$ cat src/rtl/load_store_unit.sv
// RV32I load/store unit: decodes a core request, runs one data-memory
// transaction with timeout, and reports completion, errors and load data.
module load_store_unit #(
  parameter int unsigned TIMEOUT_CYCLES = 255
) (
  input  logic        clk_i,
  input  logic        rst_i,
  input  logic        start_i,
  input  logic        is_load_i,
  input  logic        is_store_i,
  input  logic [2:0]  funct3_i,
  input  logic [31:0] addr_i,
  input  logic [31:0] store_data_i,
  output logic        mem_req_o,
  output logic        mem_we_o,
  output logic [31:0] mem_addr_o,
  output logic [31:0] mem_wdata_o,
  output logic [3:0]  mem_be_o,
  input  logic        mem_ack_i,
  input  logic [31:0] mem_rdata_i,
  output logic [31:0] load_result_o,
  output logic        done_o,
  output logic        busy_o,
  output logic        misaligned_o,
  output logic        illegal_o,
  output logic        bus_err_o
);

  localparam int unsigned CNT_W = (TIMEOUT_CYCLES > 1) ? $clog2(TIMEOUT_CYCLES) : 1;

  typedef enum logic [1:0] {IDLE, REQ, DONE} state_t;

  state_t             state, state_n;
  logic [CNT_W-1:0]   cnt, cnt_n;
  logic [2:0]         f3, f3_n;
  logic [1:0]         off, off_n;
  logic               is_load, is_load_n;

  logic               req_n, we_n, done_n, busy_n, mis_n, ill_n, berr_n;
  logic [31:0]        addr_n, wdata_n, result_n;
  logic [3:0]         be_n;

  logic               illegal_c, misaligned_c;
  logic [3:0]         be_c;
  logic [31:0]        wdata_c;
  logic [7:0]         byte_c;
  logic [15:0]        half_c;
  logic [31:0]        load_c;

  // Request decode: legality, alignment, byte enables and lane replication
  always_comb begin
    illegal_c    = 1'b0;
    misaligned_c = 1'b0;
    be_c         = 4'b1111;
    wdata_c      = store_data_i;
    if (is_load_i && is_store_i)
      illegal_c = 1'b1;
    else if (is_load_i)
      illegal_c = (funct3_i == 3'b011) || (funct3_i[2:1] == 2'b11);
    else if (is_store_i)
      illegal_c = funct3_i[2] || (funct3_i[1:0] == 2'b11);
    case (funct3_i[1:0])
      2'b01:   misaligned_c = addr_i[0];
      2'b10:   misaligned_c = |addr_i[1:0];
      default: misaligned_c = 1'b0;
    endcase
    if (is_store_i) begin
      case (funct3_i[1:0])
        2'b00: begin
          be_c    = 4'b0001 << addr_i[1:0];
          wdata_c = {4{store_data_i[7:0]}};
        end
        2'b01: begin
          be_c    = addr_i[1] ? 4'b1100 : 4'b0011;
          wdata_c = {2{store_data_i[15:0]}};
        end
        default: ;
      endcase
    end
  end

  // Load lane extraction from the registered access offset and width
  always_comb begin
    case (off)
      2'd0:    byte_c = mem_rdata_i[7:0];
      2'd1:    byte_c = mem_rdata_i[15:8];
      2'd2:    byte_c = mem_rdata_i[23:16];
      default: byte_c = mem_rdata_i[31:24];
    endcase
    half_c = off[1] ? mem_rdata_i[31:16] : mem_rdata_i[15:0];
    case (f3)
      3'b000:  load_c = {{24{byte_c[7]}}, byte_c};
      3'b001:  load_c = {{16{half_c[15]}}, half_c};
      3'b100:  load_c = {24'd0, byte_c};
      3'b101:  load_c = {16'd0, half_c};
      default: load_c = mem_rdata_i;
    endcase
  end

  // Next state and next registered outputs
  always_comb begin
    state_n   = state;
    cnt_n     = cnt;
    f3_n      = f3;
    off_n     = off;
    is_load_n = is_load;
    we_n      = mem_we_o;
    addr_n    = mem_addr_o;
    wdata_n   = mem_wdata_o;
    be_n      = mem_be_o;
    result_n  = load_result_o;
    mis_n     = 1'b0;
    ill_n     = 1'b0;
    berr_n    = 1'b0;
    case (state)
      IDLE: begin
        if (start_i) begin
          if (!is_load_i && !is_store_i) begin
            state_n = DONE;
          end else if (illegal_c) begin
            state_n = DONE;
            ill_n   = 1'b1;
          end else if (misaligned_c) begin
            state_n = DONE;
            mis_n   = 1'b1;
          end else begin
            state_n   = REQ;
            cnt_n     = '0;
            f3_n      = funct3_i;
            off_n     = addr_i[1:0];
            is_load_n = is_load_i;
            we_n      = is_store_i;
            addr_n    = {addr_i[31:2], 2'b00};
            wdata_n   = wdata_c;
            be_n      = be_c;
          end
        end
      end
      REQ: begin
        if (mem_ack_i) begin
          state_n = DONE;
          if (is_load) result_n = load_c;
        end else if (cnt == CNT_W'(TIMEOUT_CYCLES - 1)) begin
          state_n = DONE;
          berr_n  = 1'b1;
        end else begin
          cnt_n = cnt + CNT_W'(1);
        end
      end
      DONE:    state_n = IDLE;
      default: state_n = IDLE;
    endcase
    req_n  = (state_n == REQ);
    done_n = (state_n == DONE);
    busy_n = (state_n != IDLE);
  end

  always_ff @(posedge clk_i or posedge rst_i) begin
    if (rst_i) begin
      state         <= IDLE;
      cnt           <= '0;
      f3            <= 3'd0;
      off           <= 2'd0;
      is_load       <= 1'b0;
      mem_req_o     <= 1'b0;
      mem_we_o      <= 1'b0;
      mem_addr_o    <= 32'd0;
      mem_wdata_o   <= 32'd0;
      mem_be_o      <= 4'd0;
      load_result_o <= 32'd0;
      done_o        <= 1'b0;
      busy_o        <= 1'b0;
      misaligned_o  <= 1'b0;
      illegal_o     <= 1'b0;
      bus_err_o     <= 1'b0;
    end else begin
      state         <= state_n;
      cnt           <= cnt_n;
      f3            <= f3_n;
      off           <= off_n;
      is_load       <= is_load_n;
      mem_req_o     <= req_n;
      mem_we_o      <= we_n;
      mem_addr_o    <= addr_n;
      mem_wdata_o   <= wdata_n;
      mem_be_o      <= be_n;
      load_result_o <= result_n;
      done_o        <= done_n;
      busy_o        <= busy_n;
      misaligned_o  <= mis_n;
      illegal_o     <= ill_n;
      bus_err_o     <= berr_n;
    end
  end

endmodule

$ cat config.mk
export PLATFORM = ihp-sg13g2
export DESIGN_NAME = load_store_unit
export DESIGN_NICKNAME = d
export VERILOG_FILES = /design/src/rtl/load_store_unit.sv
export SDC_FILE = /design/constraint.sdc
export NUM_CORES = 1
export LEC_CHECK = 0
export BUFFER_PORTS_ARGS = -buffer_cell sg13g2_buf_2
export CORE_ASPECT_RATIO = 2
export CORE_UTILIZATION = 55
export DETAILED_ROUTE_END_ITERATION = 6
export GPL_TIMING_DRIVEN = 0
export PLACE_DENSITY = 0.87
export SKIP_CTS_REPAIR_TIMING = 1
export SYNTH_ARGS = -nofsm -noshare
export SYNTH_HDL_FRONTEND = slang
export SYNTH_SLANG_ARGS = --single-unit
$ cat constraint.sdc
create_clock -name clk_i -period 7.5 [get_ports clk_i]
set_input_delay 1.125 -clock clk_i [delete_from_list [all_inputs] [get_ports clk_i]]
set_output_delay 1.125 -clock clk_i [all_outputs]
set_load 0.01 [all_outputs]
==> flow_metrics.env, run 1 <==
export IMPL_status="complete, but fails checks"
export IMPL_violations="max-fanout violations"
export IMPL_core_area_mm2=0.0189
export IMPL_end_kind="flop"
export IMPL_hold_violations=0
export IMPL_pwr_density_cell_mw_per_mm2=187
export IMPL_syn_to_final_growth_pct=36.2
export IMPL_relSlewSlack_pct=87.2
export IMPL_wl_per_cell_um=32.5
export IMPL_worstSetupStartpointType="input port"
export IMPL_hpwl_um=23200
export IMPL_fin_crit_sh_pct=31.0
export IMPL_drive_gt1_share_pct=32.3
export IMPL_port_buffers=207
export IMPL_well_tap_count=0
export IMPL_drv_fanout=1
export IMPL_yosys_area_top_type="dfrbpq_1"
export IMPL_worstMarginPinSlew_ns=0.320
export IMPL_die_h_um=231
export IMPL_r2r_start="off[0]"
export IMPL_min_from="mem_wdata_o[31]"
export IMPL_slew_violations=0
export IMPL_dieArea_mm2=0.0308
export IMPL_synth_top_area_share_pct=55.0
export IMPL_cts_root_buf="buf_8"
export IMPL_layout_commonest_cell="buf_2"
export IMPL_hp_class="reg2reg"
export IMPL_cp_startpoint="funct3_i[0]"
export IMPL_synth_seq_area_share_pct=55.0
export IMPL_drt_initial_drc_count=439
export IMPL_drv_cap=0
export IMPL_critPathRequiredTime_ns=7.73
export IMPL_fin_nets=995
export IMPL_boundaryPins=212
export IMPL_clk_pin_slew_worst_paths_ns=0.02
export IMPL_max_clock_freq_ghz=0.430
export IMPL_timing_hold_ws_ns=0.286
export IMPL_antenna_cells=0
export IMPL_ir_drop_uv=4030
export IMPL_ys_warn_count=1
export IMPL_fin_setup_tns_ns=0
export IMPL_cts_tree="built"
export IMPL_synth_ff_type="dfrbpq_1"
export IMPL_skew_ns=0.00665
export IMPL_grt_first_pass_wirelength_um=44100
export IMPL_grt_usage_pct=13.0
export IMPL_most_common_layout_cells="buf_2 (218), dfrbpq_1 (119), buf_1 (74), o21ai_1 (70), nand2_1 (67)"
export IMPL_clock_sinks=119
export IMPL_ys_ff_latch=119
export IMPL_holdPathStages=2
export IMPL_setup_viol=0
export IMPL_critPathMaxFanout=8
export IMPL_drt_wl_total_um=29100
export IMPL_ant_nets=0
export IMPL_dieWidth_um=133
export IMPL_clock_latency_ns=0.36
export IMPL_drc=0
export IMPL_yosys_top_cells_area="dfrbpq_1 (55%), mux2_1 (8.4%), o21ai_1 (6.0%)"
export IMPL_dr_pass1_iters=4
export IMPL_power_uw=2710
export IMPL_clock_path_buffers=3
export IMPL_grt_pass1_vias=5871
export IMPL_leakage_uw=0.415
export IMPL_arrival_ns=2.55
export IMPL_start_util_pct=56.2
export IMPL_antenna_found_initial=0
export IMPL_r2r_cells=10
export IMPL_syn_instance_count=575
export IMPL_synth_area_mm2=0.0106
export IMPL_htree_num_levels=5
export IMPL_route_vias_total=5765
export IMPL_numCtsBuffers=49
export IMPL_post_synth_cell_area_avg_um2=18.5
export IMPL_viasPerCell=6.43
export IMPL_grt_max_degree=17
export IMPL_path_class="in2reg"
export IMPL_gr_total_overflow=0
export IMPL_synth_cell_type_count=34
export IMPL_min_period_ns=2.32
export IMPL_rsz0062_at_grt="no"
export IMPL_row_count=51
export IMPL_gp_congestion=0.586
layer usage:
metal / track usage [%] / wire length (um) / vias up
Metal1: - / - / 2752
Metal2: 33.6 / 14400 / 2636
Metal3: 17.7 / 11500 / 373
Metal4: 2.71 / 3160 / 4
Metal5: 0 / 3 / -
metrics by stage:
step           setup slack, ns  utilization [%]  area [um2]  cells
3_5_place_dp              4.81             68.3       12900    839
2_1_floorplan             4.13                -       10600    576
5_1_grt                   5.09             76.6       14500    897
6_report                  5.18             76.6       14500    897
4_1_cts                   5.19             76.6       14500    897
3_3_place_gp              3.46             66.2       12500    783
final cells by class:
cell class / instances / area (um2)
plain buffers: 48 / 646
clock buffers: 49 / 1500
clock inverters: 9 / 49.0
fillers: 731 / 4420
inverters: 25 / 136
multi-input cells: 382 / 3990
flip-flops and latches: 119 / 5830
tie cells: 2 / 14.5
repair buffers: 263 / 2280
cell usage after synthesis (6+ instances only):
| library cell | count |
|---|---|
| a22oi_1 | 31 |
| a21oi_1 | 22 |
| nor2_1 | 12 |
| nand2b_1 | 18 |
| nor2b_1 | 19 |
| buf_1 | 18 |
| nand3_1 | 53 |
| buf_2 | 11 |
| nand2_1 | 67 |
| buf_8 | 12 |
| a21o_1 | 9 |
| o21ai_1 | 70 |
| buf_4 | 6 |
| inv_1 | 25 |
| mux2_1 | 49 |
| dfrbpq_1 | 119 |
worst max-delay path: stages:
cell     delay [ns]
buf_8          0.05
buf_1          0.16
a21oi_1        0.11
a22oi_1        0.19
or3_1          0.17
buf_8          0.09
buf_16         0.07
buf_1          0.17
buf_8          0.13
buf_1          0.18
o21ai_1        0.10
power by group:
part / total, uW / switching (uW) / internal, uW
combinational: 569 / 298 / 270
sequential: 1260 / 84.8 / 1170
clock: 884 / 250 / 634
registers in the layout, summed over array words and instances (netlist names):
name           count
mem_we_o           1
mem_req_o          1
busy_o             1
mem_wdata_o       32
misaligned_o       1
load_result_o     32
mem_addr_o        30
is_load            1
done_o             1
mem_be_o           4
cnt                8
off                2
f3                 3
illegal_o          1
bus_err_o          1
path summary, 6_finish.rpt:
check / endpoint / slack (ns)
worst max-delay path: mem_wdata_o[9] / 5.18
worst min-delay path: mem_wdata_o[31] / 0.29
worst max register to register: load_result_o[31] / 5.91
worst min register to register: mem_wdata_o[31] / 0.29
max in group asynchronous: mem_wdata_o[1] / 5.39
min in group asynchronous: mem_addr_o[22] / 1.28
cells by family (layout without fill, tap and decap cells):
kind of cell | Yosys count | in the layout | share of synthesized area (%)
AOI/OAI and AO/OA | 137 | 137 | 12.8
xor gates and xnor gates | 2 | 2 | 0.274
buffers and inverters | 73 | 394 | 7.37
DFF | 119 | 119 | 55.0
muxes | 50 | 50 | 8.74
other | 1 | 2 | 0.0684
and+or+nand+nor | 193 | 193 | 15.8
Note: power is estimated with default switching activity, not from simulation.
==> run 2: changes to the inputs <==
CORE_UTILIZATION = 52   (was 55)
PLACE_DENSITY = 0.83   (was 0.87)
clock period = 2.3 ns   (was 7.5 ns; I/O delays follow)
==> flow_metrics.env, run 2 (synthesis gave the netlist of run 1 again) <==
export IMPL_status="complete, but fails checks"
export IMPL_violations="max-fanout violations"
export IMPL_r2r_cells=10
export IMPL_clock_path_buffers=3
export IMPL_fin_nets=997
export IMPL_rrSetupSlack_ns=0.67
export IMPL_grt_first_pass_wirelength_um=41900
export IMPL_drv_cap=0
export IMPL_drt_initial_drc_count=498
export IMPL_dieWidth_um=136
export IMPL_relSlewSlack_pct=86.4
export IMPL_metal2_length_um=13900
export IMPL_slowest_delay_ns=0.31
export IMPL_place_inst=841
export IMPL_antenna_found_initial=0
export IMPL_hpwl_um=22700
export IMPL_slowest_stage="mux4_1"
export IMPL_min_to="f3[1]"
export IMPL_start_util_pct=52.8
export IMPL_gr_total_overflow=0
export IMPL_end_kind="flop"
export IMPL_clk_pin_slew_worst_paths_ns=0.02
export IMPL_htree_num_levels=5
export IMPL_num_fill_cells=849
export IMPL_route_vias_total=5703
export IMPL_slew_violations=0
export IMPL_grt_pass1_vias=5739
export IMPL_grt_usage_pct=11.9
export IMPL_viasPerCell=6.34
export IMPL_ant_nets=0
export IMPL_arrival_ns=1.86
export IMPL_well_tap_count=0
export IMPL_worstMarginPinSlew_ns=0.341
export IMPL_drt_wl_total_um=28400
export IMPL_max_clock_freq_ghz=0.613
export IMPL_numCtsBuffers=49
export IMPL_cts_tree="built"
export IMPL_final_cells=899
export IMPL_wl_metal4_um=2230
export IMPL_fin_setup_tns_ns=0
export IMPL_critPathTopFamily="buffers and inverters"
export IMPL_timing_rr_end="load_result_o[17]"
export IMPL_gp_congestion=0.593
export IMPL_top_regs="load_result_o x32, mem_wdata_o x32, mem_addr_o x30"
export IMPL_rsz0062_at_grt="no"
export IMPL_ir_drop_uv=4030
export IMPL_boundaryPins=212
export IMPL_path_class="reg2reg"
export IMPL_drc=0
export IMPL_clock_latency_ns=0.36
export IMPL_setup_viol=0
export IMPL_power_uw=8820
export IMPL_critPathRequiredTime_ns=2.53
export IMPL_crit_chain="buf_8 > buf_1 > mux4_1 > nand2_1 > nand2_1 > nand3b_1 > buf_2 > buf_2 > buf_1 > nand3_1"
export IMPL_row_count=53
export IMPL_critPathMaxFanout=8
export IMPL_layout_commonest_cell="buf_2"
export IMPL_r2r_start="off[0]"
export IMPL_core_area_mm2=0.0201
export IMPL_antenna_cells=0
export IMPL_die_h_um=237
export IMPL_dieArea_mm2=0.0322
export IMPL_dr_wl_metal3_um=12200
export IMPL_fin_area_mm2=0.0145
export IMPL_pwr_density_cell_mw_per_mm2=609
export IMPL_syn_to_final_growth_pct=36.4
export IMPL_min_period_ns=1.63
export IMPL_most_common_layout_cells="buf_2 (218), dfrbpq_1 (119), buf_1 (76), o21ai_1 (70), nand2_1 (67)"
export IMPL_drv_fanout=1
export IMPL_drive_gt1_share_pct=32.4
export IMPL_wl_per_cell_um=31.6
export IMPL_skew_ns=0.00405
export IMPL_fin_crit_sh_pct=71.0
export IMPL_leakage_uw=0.489
export IMPL_clock_sinks=119
export IMPL_cts_root_buf="buf_8"
export IMPL_worstSetupStartpointType="flop"
export IMPL_hold_violations=0
export IMPL_min_from="funct3_i[1]"
export IMPL_grt_max_degree=17
export IMPL_port_buffers=207
export IMPL_path_buf_inv=5
export IMPL_hp_class="in2reg"
export IMPL_dr_pass1_iters=5
export IMPL_placed_cell_area_mm2=0.0129
export IMPL_holdPathStages=3
-- run 2: where the power goes --
group          total, uW  switching, uW  internal, uW
logic               1850            972           882
clock network       2880            811          2070
registers           4080            268          3820
-- run 2: how the worst max path moves through the flow --
stage,start,endpoint,slack [ns],cells past startpoint
after floorplan,rst_i,bus_err_o,0.70,1
after global placement,rst_i,mem_addr_o[27],0.28,2
after detailed placement,funct3_i[0],mem_we_o,0.39,11
after CTS,off[0],load_result_o[21],0.70,10
after global routing,off[0],load_result_o[21],0.62,10
final,off[0],load_result_o[17],0.67,10
-- run 2: per-stage QoR --
step	worst slack, ns	hold WS, ns	utilization, %
5_1_grt	0.616	0.128	72.0
6_report	0.668	0.145	72.0
2_1_floorplan	0.704	0.287	-
4_1_cts	0.696	0.120	72.0
3_3_place_gp	0.281	0.273	62.2
3_5_place_dp	0.393	0.278	64.3
-- run 2: cell type report --
| type | instances | area (um2) | area share [%] |
|---|---|---|---|
| Buffer | 48 | 646 | 4.46 |
| Clock buffer | 49 | 1500 | 10.4 |
| Clock inverter | 9 | 49.0 | 0.339 |
| Inverter | 25 | 138 | 0.953 |
| Multi-Input combinational cell | 382 | 3990 | 27.6 |
| Sequential cell | 119 | 5830 | 40.3 |
| Tie cell | 2 | 14.5 | 0.100 |
| Timing Repair Buffer | 265 | 2300 | 15.9 |
-- run 2: layer usage --
layer	up-vias	share of wire (%)	track usage [%]
Metal1	2758	-	-
Metal2	2643	49	30.2
Metal3	300	43	17.4
Metal4	2	7.9	1.43
Metal5	-	0.070	0
-- run 2: worst min-delay path, stage by stage --
cell	delay, ns
buf_8	0.06
nand2_1	0.03
o21ai_1	0.04
==> run 3: changes to the inputs <==
clock period = 1.6 ns   (was 2.3 ns; I/O delays follow)
==> flow_metrics.env, run 3 (synthesis gave the netlist of run 1 again) <==
export IMPL_port_buffers=207
export IMPL_worstSetupStartpointType="flop"
export IMPL_most_common_layout_cells="buf_2 (220), dfrbpq_1 (119), buf_1 (74), o21ai_1 (70), nand2_1 (66)"
export IMPL_drv_cap=0
export IMPL_fin_nets=997
export IMPL_power_uw=12700
export IMPL_numCtsBuffers=49
export IMPL_dr_pass1_iters=5
export IMPL_cts_root_buf="buf_8"
export IMPL_route_vias_total=5711
export IMPL_place_inst=841
export IMPL_grt_max_degree=17
export IMPL_core_area_mm2=0.0201
export IMPL_ant_nets=0
export IMPL_worstMarginPinSlew_ns=0.340
export IMPL_slew_violations=0
export IMPL_fin_crit_sh_pct=96.3
export IMPL_htree_num_levels=5
export IMPL_dieArea_mm2=0.0322
export IMPL_dieWidth_um=136
export IMPL_layout_commonest_cell="buf_2"
export IMPL_ir_drop_uv=5790
export IMPL_path_class="reg2reg"
export IMPL_drc=0
export IMPL_critPathRequiredTime_ns=1.83
export IMPL_grt_first_pass_wirelength_um=41900
export IMPL_final_cells=899
export IMPL_relSlewSlack_pct=86.4
export IMPL_critPathMaxFanout=8
export IMPL_wl_per_cell_um=31.7
export IMPL_grt_usage_pct=11.9
export IMPL_violations="max-fanout violations"
export IMPL_min_period_ns=1.54
export IMPL_clock_latency_ns=0.37
export IMPL_arrival_ns=1.77
export IMPL_fin_setup_tns_ns=0
export IMPL_grt_pass1_vias=5739
export IMPL_hold_violations=0
export IMPL_status="complete, but fails checks"
export IMPL_viasPerCell=6.35
export IMPL_syn_to_final_growth_pct=36.5
export IMPL_drive_gt1_share_pct=32.9
export IMPL_hp_class="in2reg"
export IMPL_cts_tree="built"
export IMPL_drt_initial_drc_count=508
export IMPL_wl_metal4_um=2330
export IMPL_clock_sinks=119
export IMPL_drv_fanout=1
export IMPL_setup_viol=0
export IMPL_final_util_pct=72.1
export IMPL_dr_wl_metal3_um=12200
export IMPL_gr_total_overflow=0
export IMPL_start_util_pct=52.8
export IMPL_well_tap_count=0
export IMPL_die_h_um=237
export IMPL_hpwl_um=22700
export IMPL_timing_hold_ws_ns=0.0395
export IMPL_top_regs="load_result_o x32, mem_wdata_o x32, mem_addr_o x30"
export IMPL_antenna_found_initial=0
export IMPL_skew_ns=0.00479
export IMPL_pwr_density_cell_mw_per_mm2=876
export IMPL_metal2_length_um=13900
export IMPL_clk_pin_slew_worst_paths_ns=0.02
export IMPL_antenna_cells=0
export IMPL_clock_path_buffers=3
export IMPL_end_kind="flop"
export IMPL_boundaryPins=212
export IMPL_gp_congestion=0.593
export IMPL_max_clock_freq_ghz=0.649
export IMPL_drt_wl_total_um=28500
export IMPL_leakage_uw=0.489
export IMPL_row_count=53
-- run 3: cell types whose count changed in the layout (fill, tap and decap cells not counted) --
cell     previous run  this run
buf_1              76        74
buf_2             218       220
inv_1              33        32
inv_2               1         2
nand2_1            67        66
nand2_2             0         1
nor2b_1            19        18
nor2b_2             1         2
-- run 3: final timing paths --
check | slack, ns | startpoint | cells past startpoint | endpoint
setup / recovery | 0.06 | off[0] | 10 | load_result_o[17]
setup reg to reg | 0.06 | off[0] | 10 | load_result_o[17]
min in group asynchronous | 0.24 | rst_i | 3 | mem_addr_o[9]
max in group asynchronous | 0.74 | rst_i | 5 | mem_wdata_o[28]
hold reg to reg | 0.28 | load_result_o[0] | 2 | load_result_o[0]
hold / removal | 0.04 | funct3_i[1] | 3 | f3[1]
-- run 3: layout make-up --
type / count / area [um2]
Multi-Input combinational cell: 382 / 4000
Sequential cell: 119 / 5830
Fill cell: 851 / 5620
Tie cell: 2 / 14.5
Inverter: 25 / 140
Timing Repair Buffer: 265 / 2300
Buffer: 48 / 646
Clock inverter: 9 / 49.0
Clock buffer: 49 / 1500
-- run 3: through the flow --
| step | setup slack [ns] | instance area, um2 |
|---|---|---|
| detailed placement | -0.202 | 12900 |
| global placement | -0.314 | 12500 |
| CTS | -0.00418 | 14500 |
| finish | 0.0593 | 14500 |
| global route | -0.0263 | 14500 |
| floorplan | 0.109 | 10600 |
-- run 3: metal layers --
layer,part of all wire [%],vias to the layer above,GRT usage [%]
Metal1,-,2757,-
Metal2,49,2619,30.2
Metal3,43,324,17.4
Metal4,8.2,11,1.43
Metal5,0.091,-,0
-- run 3: critical path: stages, from the launching register on --
cell      delay (ns)
dfrbpq_1        0.18
buf_8           0.08
buf_2           0.14
mux4_1          0.28
nand2_1         0.06
nand2_1         0.06
nand3b_1        0.05
buf_2           0.12
buf_2           0.12
buf_1           0.19
nand3_1         0.12
-- run 3: report_power, final --
| part | internal (uW) | switching (uW) |
|---|---|---|
| logic | 1270 | 1410 |
| registers | 5490 | 384 |
| clock network | 2970 | 1170 |
| total | 9730 | 2960 |
